## src/rtl/add_sub_issue_scheduler_if.sv

```systemverilog
// Issue-port bundle: NUM_REQ reservation-station requesters, the staged slot toward the add/sub unit, credits.
// Optional ADD_SUB_SCHED_STATS_EN adds the issue_count/stall_count counters.
interface add_sub_issue_scheduler_if #(
  parameter int NUM_REQ      = 4,
  parameter int RS_ID_WIDTH  = 5,
  parameter int MAX_INFLIGHT = 4
);
  typedef struct packed {
    logic subtract;
    logic use_carry;
    logic invert_op1;
    logic set_overflow;
    logic record;
  } add_sub_decode_t;

  localparam int CNT_W = $clog2(MAX_INFLIGHT + 1);

  logic [NUM_REQ-1:0]     req_valid;
  logic [NUM_REQ-1:0]     req_ready;
  logic [RS_ID_WIDTH-1:0] req_rs_id       [NUM_REQ];
  logic [4:0]             req_result_addr [NUM_REQ];
  logic [31:0]            req_op1         [NUM_REQ];
  logic [31:0]            req_op2         [NUM_REQ];
  logic [NUM_REQ-1:0]     req_carry;
  add_sub_decode_t        req_control     [NUM_REQ];
  logic                   flush;

  logic                   unit_valid;
  logic                   unit_ready;
  logic [RS_ID_WIDTH-1:0] unit_rs_id;
  logic [4:0]             unit_result_addr;
  logic [31:0]            unit_op1;
  logic [31:0]            unit_op2;
  logic                   unit_carry;
  add_sub_decode_t        unit_control;
  logic                   retire;
  logic [CNT_W-1:0]       inflight_cnt;
`ifdef ADD_SUB_SCHED_STATS_EN
  logic [31:0]            issue_count;
  logic [31:0]            stall_count;
`endif

  modport master (
    input  req_valid, req_rs_id, req_result_addr, req_op1, req_op2, req_carry, req_control,
    input  flush, unit_ready, retire,
    output req_ready, unit_valid, unit_rs_id, unit_result_addr, unit_op1, unit_op2,
    output unit_carry, unit_control, inflight_cnt
`ifdef ADD_SUB_SCHED_STATS_EN
    , output issue_count, stall_count
`endif
  );

  modport slave (
    output req_valid, req_rs_id, req_result_addr, req_op1, req_op2, req_carry, req_control,
    output flush, unit_ready, retire,
    input  req_ready, unit_valid, unit_rs_id, unit_result_addr, unit_op1, unit_op2,
    input  unit_carry, unit_control, inflight_cnt
`ifdef ADD_SUB_SCHED_STATS_EN
    , input issue_count, stall_count
`endif
  );
endinterface

```

## src/rtl/add_sub_issue_scheduler.sv

```systemverilog
// Round-robin credit-limited issue scheduler for the add/sub unit; accepted op appears on unit_* one cycle later.
// Slot holds while unit_ready=0 (no acks); ADD_SUB_SCHED_STATS_EN enables issue/stall counters.
module add_sub_issue_scheduler #(
  parameter int NUM_REQ      = 4,
  parameter int RS_ID_WIDTH  = 5,
  parameter int MAX_INFLIGHT = 4
) (
  input logic                      clk,
  input logic                      rst,
  add_sub_issue_scheduler_if.master bus
);
  localparam int PW = $clog2(NUM_REQ);
  localparam int CW = $clog2(MAX_INFLIGHT + 1);

  logic [PW-1:0] rr_ptr;
  logic [PW-1:0] win_idx;
  logic [PW-1:0] scan_idx;
  logic          win_found;
  logic          slot_free;
  logic          credit_ok;
  logic          accept;
  logic          handshake;
  logic          slot_drop;
  logic          retire_ok;
  logic [CW:0]   cnt_up;
  logic [CW:0]   cnt_dn;
  logic [CW-1:0] cnt_next;

  assign slot_free = ~bus.unit_valid | bus.unit_ready;
  assign credit_ok = bus.inflight_cnt < CW'(MAX_INFLIGHT);
  assign handshake = bus.unit_valid & bus.unit_ready;
  assign accept    = ~rst & slot_free & credit_ok & ~bus.flush & win_found;
  // A flushed op that never handshook gives its credit back.
  assign slot_drop = bus.flush & bus.unit_valid & ~bus.unit_ready;
  assign retire_ok = bus.retire & (bus.inflight_cnt != '0);

  always_comb begin
    win_found = 1'b0;
    win_idx   = '0;
    scan_idx  = '0;
    for (int k = 0; k < NUM_REQ; k++) begin
      scan_idx = PW'((int'(rr_ptr) + k) % NUM_REQ);
      if (!win_found && bus.req_valid[scan_idx]) begin
        win_found = 1'b1;
        win_idx   = scan_idx;
      end
    end
  end

  always_comb begin
    bus.req_ready = '0;
    if (accept) bus.req_ready[win_idx] = 1'b1;
  end

  assign cnt_up   = {1'b0, bus.inflight_cnt} + (CW+1)'(accept);
  assign cnt_dn   = (CW+1)'(retire_ok) + (CW+1)'(slot_drop);
  assign cnt_next = (cnt_up > cnt_dn) ? CW'(cnt_up - cnt_dn) : '0;

  always_ff @(posedge clk) begin
    if (rst) begin
      rr_ptr               <= '0;
      bus.unit_valid       <= 1'b0;
      bus.unit_rs_id       <= '0;
      bus.unit_result_addr <= '0;
      bus.unit_op1         <= '0;
      bus.unit_op2         <= '0;
      bus.unit_carry       <= 1'b0;
      bus.unit_control     <= '0;
      bus.inflight_cnt     <= '0;
`ifdef ADD_SUB_SCHED_STATS_EN
      bus.issue_count      <= '0;
      bus.stall_count      <= '0;
`endif
    end else begin
      assert (!(bus.retire && bus.inflight_cnt == '0));
      if (accept) begin
        bus.unit_valid       <= 1'b1;
        bus.unit_rs_id       <= bus.req_rs_id[win_idx];
        bus.unit_result_addr <= bus.req_result_addr[win_idx];
        bus.unit_op1         <= bus.req_op1[win_idx];
        bus.unit_op2         <= bus.req_op2[win_idx];
        bus.unit_carry       <= bus.req_carry[win_idx];
        bus.unit_control     <= bus.req_control[win_idx];
        rr_ptr               <= (win_idx == PW'(NUM_REQ - 1)) ? '0 : win_idx + 1'b1;
      end else if (bus.flush || handshake) begin
        bus.unit_valid <= 1'b0;
      end
      bus.inflight_cnt <= cnt_next;
`ifdef ADD_SUB_SCHED_STATS_EN
      bus.issue_count <= bus.issue_count + 32'(handshake);
      bus.stall_count <= bus.stall_count + 32'((|bus.req_valid) & ~accept);
`endif
    end
  end
endmodule

```

## src/flat_wrapper.sv

```systemverilog
// flat-port wrapper written by rule: the top's interface ports become plain ports
module add_sub_issue_scheduler_flat 
#(
  parameter int NUM_REQ      = 4,
  parameter int RS_ID_WIDTH  = 5,
  parameter int MAX_INFLIGHT = 4
)
  (clk, rst, bus_req_valid, bus_req_rs_id, bus_req_result_addr, bus_req_op1, bus_req_op2, bus_req_carry, bus_req_control, bus_flush, bus_unit_ready, bus_retire, bus_req_ready, bus_unit_valid, bus_unit_rs_id, bus_unit_result_addr, bus_unit_op1, bus_unit_op2, bus_unit_carry, bus_unit_control, bus_inflight_cnt);
  add_sub_issue_scheduler_if #(.NUM_REQ(NUM_REQ), .RS_ID_WIDTH(RS_ID_WIDTH), .MAX_INFLIGHT(MAX_INFLIGHT)) bus_i ();
  input logic clk;
  input logic rst;
  input wire logic [$bits(bus_i.req_valid)-1:0] bus_req_valid;
  input wire logic [$bits(bus_i.req_rs_id)-1:0] bus_req_rs_id;
  input wire logic [$bits(bus_i.req_result_addr)-1:0] bus_req_result_addr;
  input wire logic [$bits(bus_i.req_op1)-1:0] bus_req_op1;
  input wire logic [$bits(bus_i.req_op2)-1:0] bus_req_op2;
  input wire logic [$bits(bus_i.req_carry)-1:0] bus_req_carry;
  input wire logic [$bits(bus_i.req_control)-1:0] bus_req_control;
  input wire logic [$bits(bus_i.flush)-1:0] bus_flush;
  input wire logic [$bits(bus_i.unit_ready)-1:0] bus_unit_ready;
  input wire logic [$bits(bus_i.retire)-1:0] bus_retire;
  output wire logic [$bits(bus_i.req_ready)-1:0] bus_req_ready;
  output wire logic [$bits(bus_i.unit_valid)-1:0] bus_unit_valid;
  output wire logic [$bits(bus_i.unit_rs_id)-1:0] bus_unit_rs_id;
  output wire logic [$bits(bus_i.unit_result_addr)-1:0] bus_unit_result_addr;
  output wire logic [$bits(bus_i.unit_op1)-1:0] bus_unit_op1;
  output wire logic [$bits(bus_i.unit_op2)-1:0] bus_unit_op2;
  output wire logic [$bits(bus_i.unit_carry)-1:0] bus_unit_carry;
  output wire logic [$bits(bus_i.unit_control)-1:0] bus_unit_control;
  output wire logic [$bits(bus_i.inflight_cnt)-1:0] bus_inflight_cnt;
  assign bus_i.req_valid = bus_req_valid;
  assign bus_i.req_rs_id = {>>{bus_req_rs_id}};
  assign bus_i.req_result_addr = {>>{bus_req_result_addr}};
  assign bus_i.req_op1 = {>>{bus_req_op1}};
  assign bus_i.req_op2 = {>>{bus_req_op2}};
  assign bus_i.req_carry = bus_req_carry;
  assign bus_i.req_control = {>>{bus_req_control}};
  assign bus_i.flush = bus_flush;
  assign bus_i.unit_ready = bus_unit_ready;
  assign bus_i.retire = bus_retire;
  assign bus_req_ready = bus_i.req_ready;
  assign bus_unit_valid = bus_i.unit_valid;
  assign bus_unit_rs_id = bus_i.unit_rs_id;
  assign bus_unit_result_addr = bus_i.unit_result_addr;
  assign bus_unit_op1 = bus_i.unit_op1;
  assign bus_unit_op2 = bus_i.unit_op2;
  assign bus_unit_carry = bus_i.unit_carry;
  assign bus_unit_control = bus_i.unit_control;
  assign bus_inflight_cnt = bus_i.inflight_cnt;
  add_sub_issue_scheduler #(.NUM_REQ(NUM_REQ), .RS_ID_WIDTH(RS_ID_WIDTH), .MAX_INFLIGHT(MAX_INFLIGHT)) u_core (.clk(clk), .rst(rst), .bus(bus_i));
endmodule
```

## config.mk

```make
export PLATFORM = asap7
export DESIGN_NAME = add_sub_issue_scheduler_flat
export DESIGN_NICKNAME = d
export VERILOG_FILES = /design/src/rtl/add_sub_issue_scheduler_if.sv /design/src/rtl/add_sub_issue_scheduler.sv /design/src/flat_wrapper.sv
export SDC_FILE = /design/constraint.sdc
export NUM_CORES = 1
export LEC_CHECK = 0
export BUFFER_PORTS_ARGS = -buffer_cell BUFx2_ASAP7_75t_R
export CAP_MARGIN = 0
export CORE_MARGIN = 1.2
export CORE_UTILIZATION = 50
export CORNER = TC
export DETAILED_ROUTE_END_ITERATION = 10
export PLACE_DENSITY_LB_ADDON = 0.2
export SLEW_MARGIN = 20
export SYNTH_ARGS = -nofsm -noshare
export SYNTH_HDL_FRONTEND = slang
export SYNTH_SLANG_ARGS = --single-unit
```

## constraint.sdc

```tcl
# times in ps, capacitances in fF
create_clock -name clk -period 595 [get_ports clk]
set_input_delay 59.5 -clock clk [delete_from_list [all_inputs] [get_ports clk]]
set_output_delay 59.5 -clock clk [all_outputs]
set_load 2 [all_outputs]
```

==> results.yml, run 1 <==
die:
  design.die.area_um2: 249
  core_area_um2: 176
  rows: 49
  start_util: 0.508
  io_pins: 417
  die-width_um: 15.8
  dieHeight_um: 15.8
run_status:
  status: "completed"
setup_path:
  crit_family: "compound AO/OA/AOI/OAI gates"
  end_kind: "primary output"
  slowest_delay_ps: 89
  startpoint_type: "register"
  worstPathRequired_ps: 536
  cp_max_fo: 50
  path_class: "reg -> out"
  cp_slowest_cell: "OA21x2"
  crit_chain: "AOI221x1 -> OA21x2 -> AND3x1 -> BUFx2"
  arrival_ps: 333
  critical_path_buf_inv_count: 1
power_and_ir_drop:
  leakage_nw: 114
  p_total_w: 0.000544
  power_density_nw_per_um2: 4540
  vdd_drop_max_mv: 1.42
sta:
  tns_ps: 0
  period_share: 0.659
  setup_ws_ps: 203
  max_freq_mhz: 2550
  relSlewSlack: 0.124
  rsz0062_at_grt: "false"
  fin_crit_ps: 392
  setup_viol: 0
  maxSlewViolCount: 0
  tightest_slew_ps: 280
  hold_viol_final: 0
  fin_worst_skew_ps: 5.22
clocking:
  clk_latency_ps: 65
  cts_tree: "built"
  ctsLongestPathBuffers: 2
  ctsResizeCount: 0
  cts_buffers: 9
  cts_root_buf: "BUFx4"
  path_clk_slew_ps: 27
  cts_hold_repair.buffers: 0
  h-tree-depth: 3
  cts_sinks: 86
  cts_setup_buffers: 0
layout:
  post-route-util: 0.678
  antenna_cells: 0
  drive_gt1_frac: 0.750
  fillers: 1046
  area_delta_synth_final_pct: 33.4
  fin_nets: 1473
global_routing:
  grt_pass1_vias: 8004
  grt_usage: 0.131
  grt-ovfl-total: 0
  use_m3: 0.212
  use_m4: 0.0933
  grt_pass1_wl_mm: 4.09
  grt-busiest-layer: "M2"
  gr-usage-m2: 0.259
  grt_max_degree: 118
drt:
  avgViaCountPerCell: 6.76
  drt_iter0_drc: 243
  wire_per_inst_um: 2.23
  routed_wl_mm: 2.78
  postRouteAntennaNets: 0
  dr.pass1.iters: 6
  routed-via-count: 8415
  route.detailed.drc: 0
place:
  place_ws_ps: 197
  place.detailed.hpwl_mm: 2.19
  gp_congestion: 0.578
  port_buffers: 416
synth:
  netlist_area_um2: 89.7
  ys.flop_type: "DFFHQNx1"
  yosysWarningCount: 1
  postSynthAreaPerCell_um2: 0.117
  synth_cell_types: 30
  synthArstFlopShare: 0
  ys_seq_elements: 86
  syn-instance-count: 769
  seq_area_frac_synth: 0.279
  synthesis.nets: 1099
min_path:
  hold_path.class: "in -> reg"
run:
  max_cap_viol_count: 0
==> cell type report <==
| cell class | instances | area, um2 | area share |
|---|---|---|---|
| well taps | 98 | 2.86 | 0.0239 |
| multi-input cells | 530 | 54.8 | 0.458 |
| inverters | 93 | 4.10 | 0.0342 |
| flip-flops and latches | 86 | 25.1 | 0.210 |
| clock buffers | 14 | 1.59 | 0.0133 |
| repair buffers | 423 | 31.2 | 0.261 |
==> Yosys cell counts, types with 2 or more instances <==
library cell    n  area, um2
AND2x2        246       21.5
AND3x1          6      0.525
AO21x1         84       7.35
AO221x2        80       12.8
AOI21x1         4      0.467
AOI221x1        2      0.408
BUFx2          42       3.06
BUFx6f         16       2.33
DFFHQNx1       86       25.1
INVx1          91       3.98
INVx2           2      0.117
NOR2x1          5      0.437
OA211x2         2      0.233
OA21x2         82       8.37
OAI21x1         2      0.233
OR2x2           4      0.350
XNOR2x2         2      0.321
==> path summary, 6_finish.rpt <==
path	startpoint	end	slack [ps]	depth (start not counted)
worst min-delay path	rst	u_core.bus.inflight_cnt[2]$_SDFF_PP0_	11	2
worst max-delay path	u_core.rr_ptr[0]$_SDFFE_PP0P_	bus_req_ready[3]	203	4
worst max register to register	u_core.rr_ptr[0]$_SDFFE_PP0P_	u_core.bus.unit_op1[11]$_SDFFE_PP0P_	212	6
worst min register to register	u_core.bus.unit_op1[23]$_SDFFE_PP0P_	u_core.bus.unit_op1[23]$_SDFFE_PP0P_	74	2
==> logic make-up after synthesis <==
kind of cell / synth area share
buffers and inverters: 0.110
AO/OA/AOI/OAI: 0.337
flip-flops: 0.279
adder cells (fa/ha/maj): 0.00227
AND/OR/NAND/NOR: 0.266
XOR/XNOR: 0.00552
==> layer usage <==
metal | wire (um) | part of all wire | vias to the layer above
M1 | - | - | 3345
M2 | 896 | 0.32 | 4069
M3 | 1050 | 0.38 | 738
M4 | 489 | 0.18 | 261
M5 | 340 | 0.12 | 2
M6 | 0 | 0 | 0
M7 | 0 | 0 | -
==> placed cells by master, fill, tap and decap left out <==
master / n
OAI21x1: 2
BUFx4f: 1
OA21x2: 82
AOI211x1: 1
BUFx2: 418
OR4x1: 1
AOI21x1: 4
AO221x2: 80
XNOR2x1: 1
OR2x2: 4
AO21x1: 84
OR5x2: 1
OR5x1: 1
INVx1: 91
AOI221x1: 2
DFFHQNx1: 86
INVx2: 2
BUFx3: 2
AND3x1: 6
AND2x2: 246
NAND3x1: 1
AND5x2: 1
XNOR2x2: 2
BUFx10: 2
NOR2x1: 5
BUFx4: 9
NOR2x2: 1
BUFx6f: 5
OA211x2: 2
NAND2x1: 1
OA222x2: 1
FAx1: 1
==> stage by stage <==
step	std cells	hold WS [ps]	area, um2
floorplan	769	54.2	89.7
global placement	1230	74.1	118
detailed placement	1230	74.1	118
CTS	1244	7.47	120
global route	1244	5.40	120
finish	1244	10.6	120
==> power breakdown <==
part	total, W	internal, W	switching (W)	leakage [nW]
logic	0.000229	0.000130	0.0000984	92.9
registers	0.000210	0.000203	0.00000620	19.3
clock network	0.000105	0.0000477	0.0000577	1.96
==> state kept, by name (all words and copies together) (netlist names) <==
signal and count:
u_core.bus.unit_op1 32, u_core.bus.unit_valid 1, u_core.bus.inflight_cnt 3, u_core.bus.unit_op2 32, u_core.bus.unit_rs_id 5, u_core.bus.unit_result_addr 5
u_core.bus.unit_control 5, u_core.bus.unit_carry 1, u_core.rr_ptr 2
No activity file was read; power rests on OpenSTA's default activity.
==> inputs of run 2 (changes only) <==
ABC_AREA = 1   (was unset)
clock period = 400 ps   (was 595 ps; I/O delays follow)
==> run 2 against run 1 <==
  * Sequential share of layout area down 5.7 points
  * Utilization increased by 2.9 points
  * The run now ends with setup timing unresolved
  * Largest power group unchanged
  * Clock power increased by 86%
  * Sequential power rose by 46%
  * Synthesized cell count rose by 43%
  * Combinational power rose to 4.3 times the previous value
  * Clock skew shrank 0.11 ps
  * Clock-buffer cell count grew 2
==> results.yml, run 2 <==
clocking:
  cts_sinks: 86
  path_clk_slew_ps: 28
  h-tree-depth: 3
  clk_latency_ps: 66
  cts_buffers: 9
  cts_root_buf: "BUFx4"
  ctsLongestPathBuffers: 2
  cts_tree: "built"
layout:
  antenna_cells: 0
  reg_top3: "u_core.bus.unit_op1 (32), u_core.bus.unit_op2 (32)"
  area_delta_synth_final_pct: 37.7
  fin_nets: 1843
  post-route-util: 0.707
  final_cell_mix: "BUFx2 (415), AOI21x1 (247), NOR2x1 (172), INVx1 (97), OAI21x1 (92)"
  final_common_cell: "BUFx2"
  drive_gt1_frac: 0.422
run_status:
  status: "finished, violations left"
  failed_checks: "setup timing"
sta:
  fin_crit_ps: 426
  setup_viol: 37
  max_freq_mhz: 2350
  relSlewSlack: 0.300
  hold_slack_ps: 7.10
  setup_ws_ps: -25.9
  fin_worst_skew_ps: 5.11
  rsz0062_at_grt: "true"
  period_share: 1.06
  hold_viol_final: 0
  maxSlewViolCount: 0
  tightest_slew_ps: 224
power_and_ir_drop:
  power_density_nw_per_um2: 9080
  leakage_nw: 147
  p_sw_frac: 0.443
  p_total_w: 0.00149
  p_sw_w: 0.000658
  p_int_w: 0.000829
  seqPwrFrac: 0.206
  power_frac_comb: 0.663
  power_frac_clock: 0.131
  vdd_drop_max_mv: 2.82
setup_path:
  path_class: "reg -> reg"
  worstPathRequired_ps: 453
  startpoint_type: "register"
  cp_max_fo: 31
  cp_slowest_cell: "DFFHQNx1"
  slowest_delay_ps: 66
  crit_chain: "BUFx6f -> BUFx3 -> NAND2x1 -> NAND2x2 -> BUFx3 -> NOR2x1 -> OAI21x1 -> OAI21x1 -> INVx1 -> AOI21x1 -> BUFx6f -> BUFx3 -> BUFx16f -> OAI21x1 -> AOI21x1"
  arrival_ps: 478
  end_kind: "register"
  r2r_cells: 15
synth:
  yosysWarningCount: 1
  synthTopCellsByCount: "AOI21x1 (247), NOR2x1 (187), INVx1 (98), OAI21x1 (92), DFFHQNx1 (86)"
  ys.flop_type: "DFFHQNx1"
  synth_top_area_cell: "AOI21x1"
  netlist_area_um2: 119
  synthesis.nets: 1428
  postSynthAreaPerCell_um2: 0.108
  synthArstFlopShare: 0
  synth.area.top_cells: "AOI21x1 (24%), DFFHQNx1 (21%), NOR2x1 (14%)"
  yosys.cell_count.top_type: "AOI21x1"
  synth_cell_types: 22
  ys_seq_elements: 86
  seq_area_frac_synth: 0.211
  synth_top_area_share: 0.242
  syn-instance-count: 1098
drt:
  drt_iter0_drc: 119
  avgViaCountPerCell: 7.18
  route.detailed.drc: 0
  routed_wl_mm: 3.86
  wire_per_inst_um: 2.37
  postRouteAntennaNets: 0
  routed-via-count: 11696
  dr.pass1.iters: 4
die:
  io_pins: 417
  design.die.area_um2: 318
  die-width_um: 17.8
  start_util: 0.513
  dieHeight_um: 17.8
  core_area_um2: 232
  rows: 56
global_routing:
  grt_pass1_vias: 10758
  grt_pass1_wl_mm: 5.48
  grt_usage: 0.133
  grt-ovfl-total: 0
  grt_max_degree: 82
min_path:
  hold_path.class: "in -> reg"
  hold_path_depth: 3
run:
  max_cap_viol_count: 0
place:
  gp_congestion: 0.580
  place_ws_ps: -1.37
  port_buffers: 416
  place.detailed.hpwl_mm: 2.80
[run 2: cell count changes after synthesis, moves of 77 or more]
cell,before,now
AND3x1,6,83
AND2x2,246,85
OAI21x1,2,92
NOR2x1,5,187
AOI21x1,4,247
AO221x2,80,0
OA21x2,82,1
[run 2: worst paths after layout]
path | startpoint | to | slack (ps)
worst max-delay path | u_core.rr_ptr[0]$_SDFFE_PP0P_ | u_core.bus.unit_op2[13]$_SDFFE_PP0P_ | -26
worst min-delay path | bus_flush | u_core.bus.unit_valid$_SDFFE_PP0P_ | 7
worst max register to register | u_core.rr_ptr[0]$_SDFFE_PP0P_ | u_core.bus.unit_op2[13]$_SDFFE_PP0P_ | -26
worst min register to register | u_core.bus.unit_rs_id[0]$_SDFFE_PP0P_ | u_core.bus.unit_rs_id[0]$_SDFFE_PP0P_ | 65
[run 2: cell type report]
cell class | count | area, um2
Tap cell | 112 | 3.27
Multi-Input combinational cell | 812 | 83.1
Clock buffer | 16 | 2.19
Inverter | 100 | 4.46
Sequential cell | 86 | 25.1
Timing Repair Buffer | 504 | 45.8
Fill cell | 1282 | 68.0
[run 2: worst max-delay path: cells and delay by family (launching register included)]
| kind | cells | cell delay (ps) |
|---|---|---|
| and+or+nand+nor | 3 | 45 |
| AOI/OAI and AO/OA | 5 | 97 |
| buffers and inverters | 7 | 175 |
| DFF | 1 | 66 |
[run 2: timing repair]
action,4_1_cts,5_1_grt
gates cloned,2,17
endpoints found under the setup margin,19,84
pin swaps,16,24
setup buffers,24,9
hold buffers,0,0
gates resized for setup,18,86
[run 2: power by group through the flow]
stage	Combinational (W)	Sequential [W]	Clock [W]
floorplan	0.000676	0.000314	0
global placement	0.000837	0.000317	0
detailed placement	0.000841	0.000317	0
CTS	0.000866	0.000306	0.000195
global route	0.00103	0.000308	0.000203
finish	0.000986	0.000306	0.000195
[run 2: logic make-up (layout without fill, tap and decap cells)]
family,count (synthesis),in the layout,synth area share
xor gates and xnor gates,7,7,0.00943
buffers and inverters,200,620,0.102
and+or+nand+nor,382,382,0.282
DFF,86,86,0.211
adders and majority gates,1,1,0.00171
AOI/OAI and AO/OA,422,422,0.394
[run 2: metrics by stage]
stage / cell area (um2) / TNS (ps) / instances
floorplan: 119 / 0 / 1098
global placement: 151 / 0 / 1563
detailed placement: 151 / -2.34 / 1563
CTS: 156 / -51.8 / 1605
global route: 164 / -971 / 1630
finish: 164 / -504 / 1630
[run 2: metal layers]
| metal | GRT usage | routed length, um |
|---|---|---|
| M7 | 0 | 0 |
| M6 | 0 | 0 |
| M5 | 0.0736 | 331 |
| M4 | 0.0709 | 598 |
| M3 | 0.234 | 1660 |
| M2 | 0.282 | 1270 |
==> inputs of run 3 (changes only) <==
PLACE_DENSITY = 0.89   (was unset)
PLACE_DENSITY_LB_ADDON = unset   (was 0.2)
==> run 3 against run 2 <==
  * Clock skew about the same
  * Clock power down 8%
  * Critical path depth fell by 2
  * Cell area is 3.0% higher
  * Total power rose by 7.6%
  * Sequential power about the same
  * Combinational power rose by 13%
  * Hold slack got worse by 1.9 ps
  * The run still ends with setup timing unresolved
  * Die area is the same
  * First-iteration DRC count up 38%
==> results.yml, run 3 (synthesis gave the netlist of run 2 again) <==
run_status:
  status: "finished, violations left"
  failed_checks: "setup timing"
place:
  gp_congestion: 0.607
  placed_cells: 1556
  port_buffers: 416
  place.detailed.hpwl_mm: 2.80
  place_ws_ps: -12.4
  place_area_um2: 150
layout:
  reg_top3: "u_core.bus.unit_op1 (32), u_core.bus.unit_op2 (32)"
  final_cell_mix: "BUFx2 (413), AOI21x1 (247), NOR2x1 (177), INVx1 (97), OAI21x1 (92)"
  final_common_cell: "BUFx2"
  fillers: 1067
  area_delta_synth_final_pct: 41.9
  antenna_cells: 0
  fin_cells: 1654
  fin_nets: 1867
  stdcell_area_um2: 169
  drive_gt1_frac: 0.429
global_routing:
  grt-ovfl-total: 0
  grt_max_degree: 161
  grt_pass1_wl_mm: 5.62
  grt_usage: 0.136
  grt_pass1_vias: 10932
clocking:
  clk_latency_ps: 66
  path_clk_slew_ps: 29
  ctsLongestPathBuffers: 2
  h-tree-depth: 3
  cts_hold_repair.buffers: 0
  cts_sinks: 86
  cts_root_buf: "BUFx4"
  cts_tree: "built"
  cts_buffers: 9
sta:
  hold_viol_final: 0
  setup_ws_ps: -44.4
  rsz0062_at_grt: "true"
  fin_crit_ps: 444
  maxSlewViolCount: 0
  period_share: 1.11
  fin_worst_skew_ps: 5.11
  tightest_slew_ps: 158
  max_freq_mhz: 2250
  tns_ps: -1364
  relSlewSlack: 0.505
  setup_viol: 84
die:
  dieHeight_um: 17.8
  rows: 56
  core_area_um2: 232
  start_util: 0.513
  io_pins: 417
  die-width_um: 17.8
  design.die.area_um2: 318
run:
  max_cap_viol_count: 0
setup_path:
  path_common_cell: "BUFx6f"
  cp_max_fo: 7
  r2r_cells: 18
  cp_slowest_cell: "DFFHQNx2"
  path_class: "reg -> out"
  slowest_delay_ps: 81
  arrival_ps: 404
  worstPathRequired_ps: 360
  startpoint_type: "register"
  crit_chain: "BUFx6f -> INVx8 -> NOR2x2 -> BUFx6f -> OAI21x1 -> NAND2x1 -> NAND2x1 -> OAI21x1 -> INVx1 -> AOI21x1 -> BUFx6f -> AND2x4 -> BUFx6f"
  end_kind: "primary output"
drt:
  route.m4.wl_um: 610
  routed_wl_mm: 4.27
  postRouteAntennaNets: 0
  wire_per_inst_um: 2.58
  dr.pass1.iters: 3
  route.detailed.drc: 0
  avgViaCountPerCell: 7.34
  drt-m2-wl_mm: 1.32
  wl_m3_mm: 1.99
  drt_iter0_drc: 164
  routed-via-count: 12141
power_and_ir_drop:
  vdd_drop_max_mv: 3.99
  power_density_nw_per_um2: 9480
  p_total_w: 0.00160
  leakage_nw: 152
min_path:
  hold_path.class: "in -> reg"
  hold_path_depth: 3
run 3: cell types whose count changed in the layout (fill, tap and decap cells not counted), sizes merged:
cell | before | now
INV | 100 | 103
BUF | 520 | 541
run 3: layer usage:
layer,global-route usage,vias to the layer above,share of wire
M7,0,-,0
M6,0,0,0
M5,0.0755,0,0.083
M4,0.0559,280,0.14
M3,0.251,1202,0.46
M2,0.287,6177,0.31
M1,-,4482,-
run 3: worst max-delay path, delay by kind of cell, from the launching register on:
family                 cells  cell delay (ps)
AO/OA/AOI/OAI              3               53
flip-flops                 1               81
buffers and inverters      6              120
AND/OR/NAND/NOR            4               79
run 3: final timing paths:
kind	slack, ps	from	to
worst min register to register	66	u_core.bus.unit_control[4]$_SDFFE_PP0P_	u_core.bus.unit_control[4]$_SDFFE_PP0P_
worst min-delay path	5	rst	u_core.rr_ptr[0]$_SDFFE_PP0P_
worst max register to register	-23	u_core.rr_ptr[0]$_SDFFE_PP0P_	u_core.bus.unit_op1[8]$_SDFFE_PP0P_
worst max-delay path	-44	u_core.rr_ptr[0]$_SDFFE_PP0P_	bus_req_ready[0]
run 3: area by class of cell:
| class | instances | area [um2] | share of cell area |
|---|---|---|---|
| Clock buffer | 13 | 1.66 | 0.00984 |
| Clock inverter | 3 | 0.277 | 0.00164 |
| Inverter | 100 | 4.53 | 0.0268 |
| Multi-Input combinational cell | 812 | 83.1 | 0.492 |
| Sequential cell | 86 | 25.1 | 0.149 |
| Tap cell | 112 | 3.27 | 0.0193 |
| Timing Repair Buffer | 528 | 50.9 | 0.301 |
run 3: report_power, final:
part | internal (W) | switching, W
Combinational | 0.000525 | 0.000589
Sequential | 0.000292 | 0.0000158
Clock | 0.0000812 | 0.0000979
run 3: what timing repair did:
action	CTS	global route
pin swaps	16	138
setup buffers	23	25
gates resized for setup	28	118
cloned	0	34
setup endpoints to repair	67	83
run 3: stage by stage:
stage | util | hold WS (ps)
6_report | 0.728 | 5.16
5_1_grt | 0.728 | 2.15
4_1_cts | 0.668 | 2.59
3_5_place_dp | 0.646 | 66.2
3_3_place_gp | 0.646 | 66.0
2_1_floorplan | - | 58.4
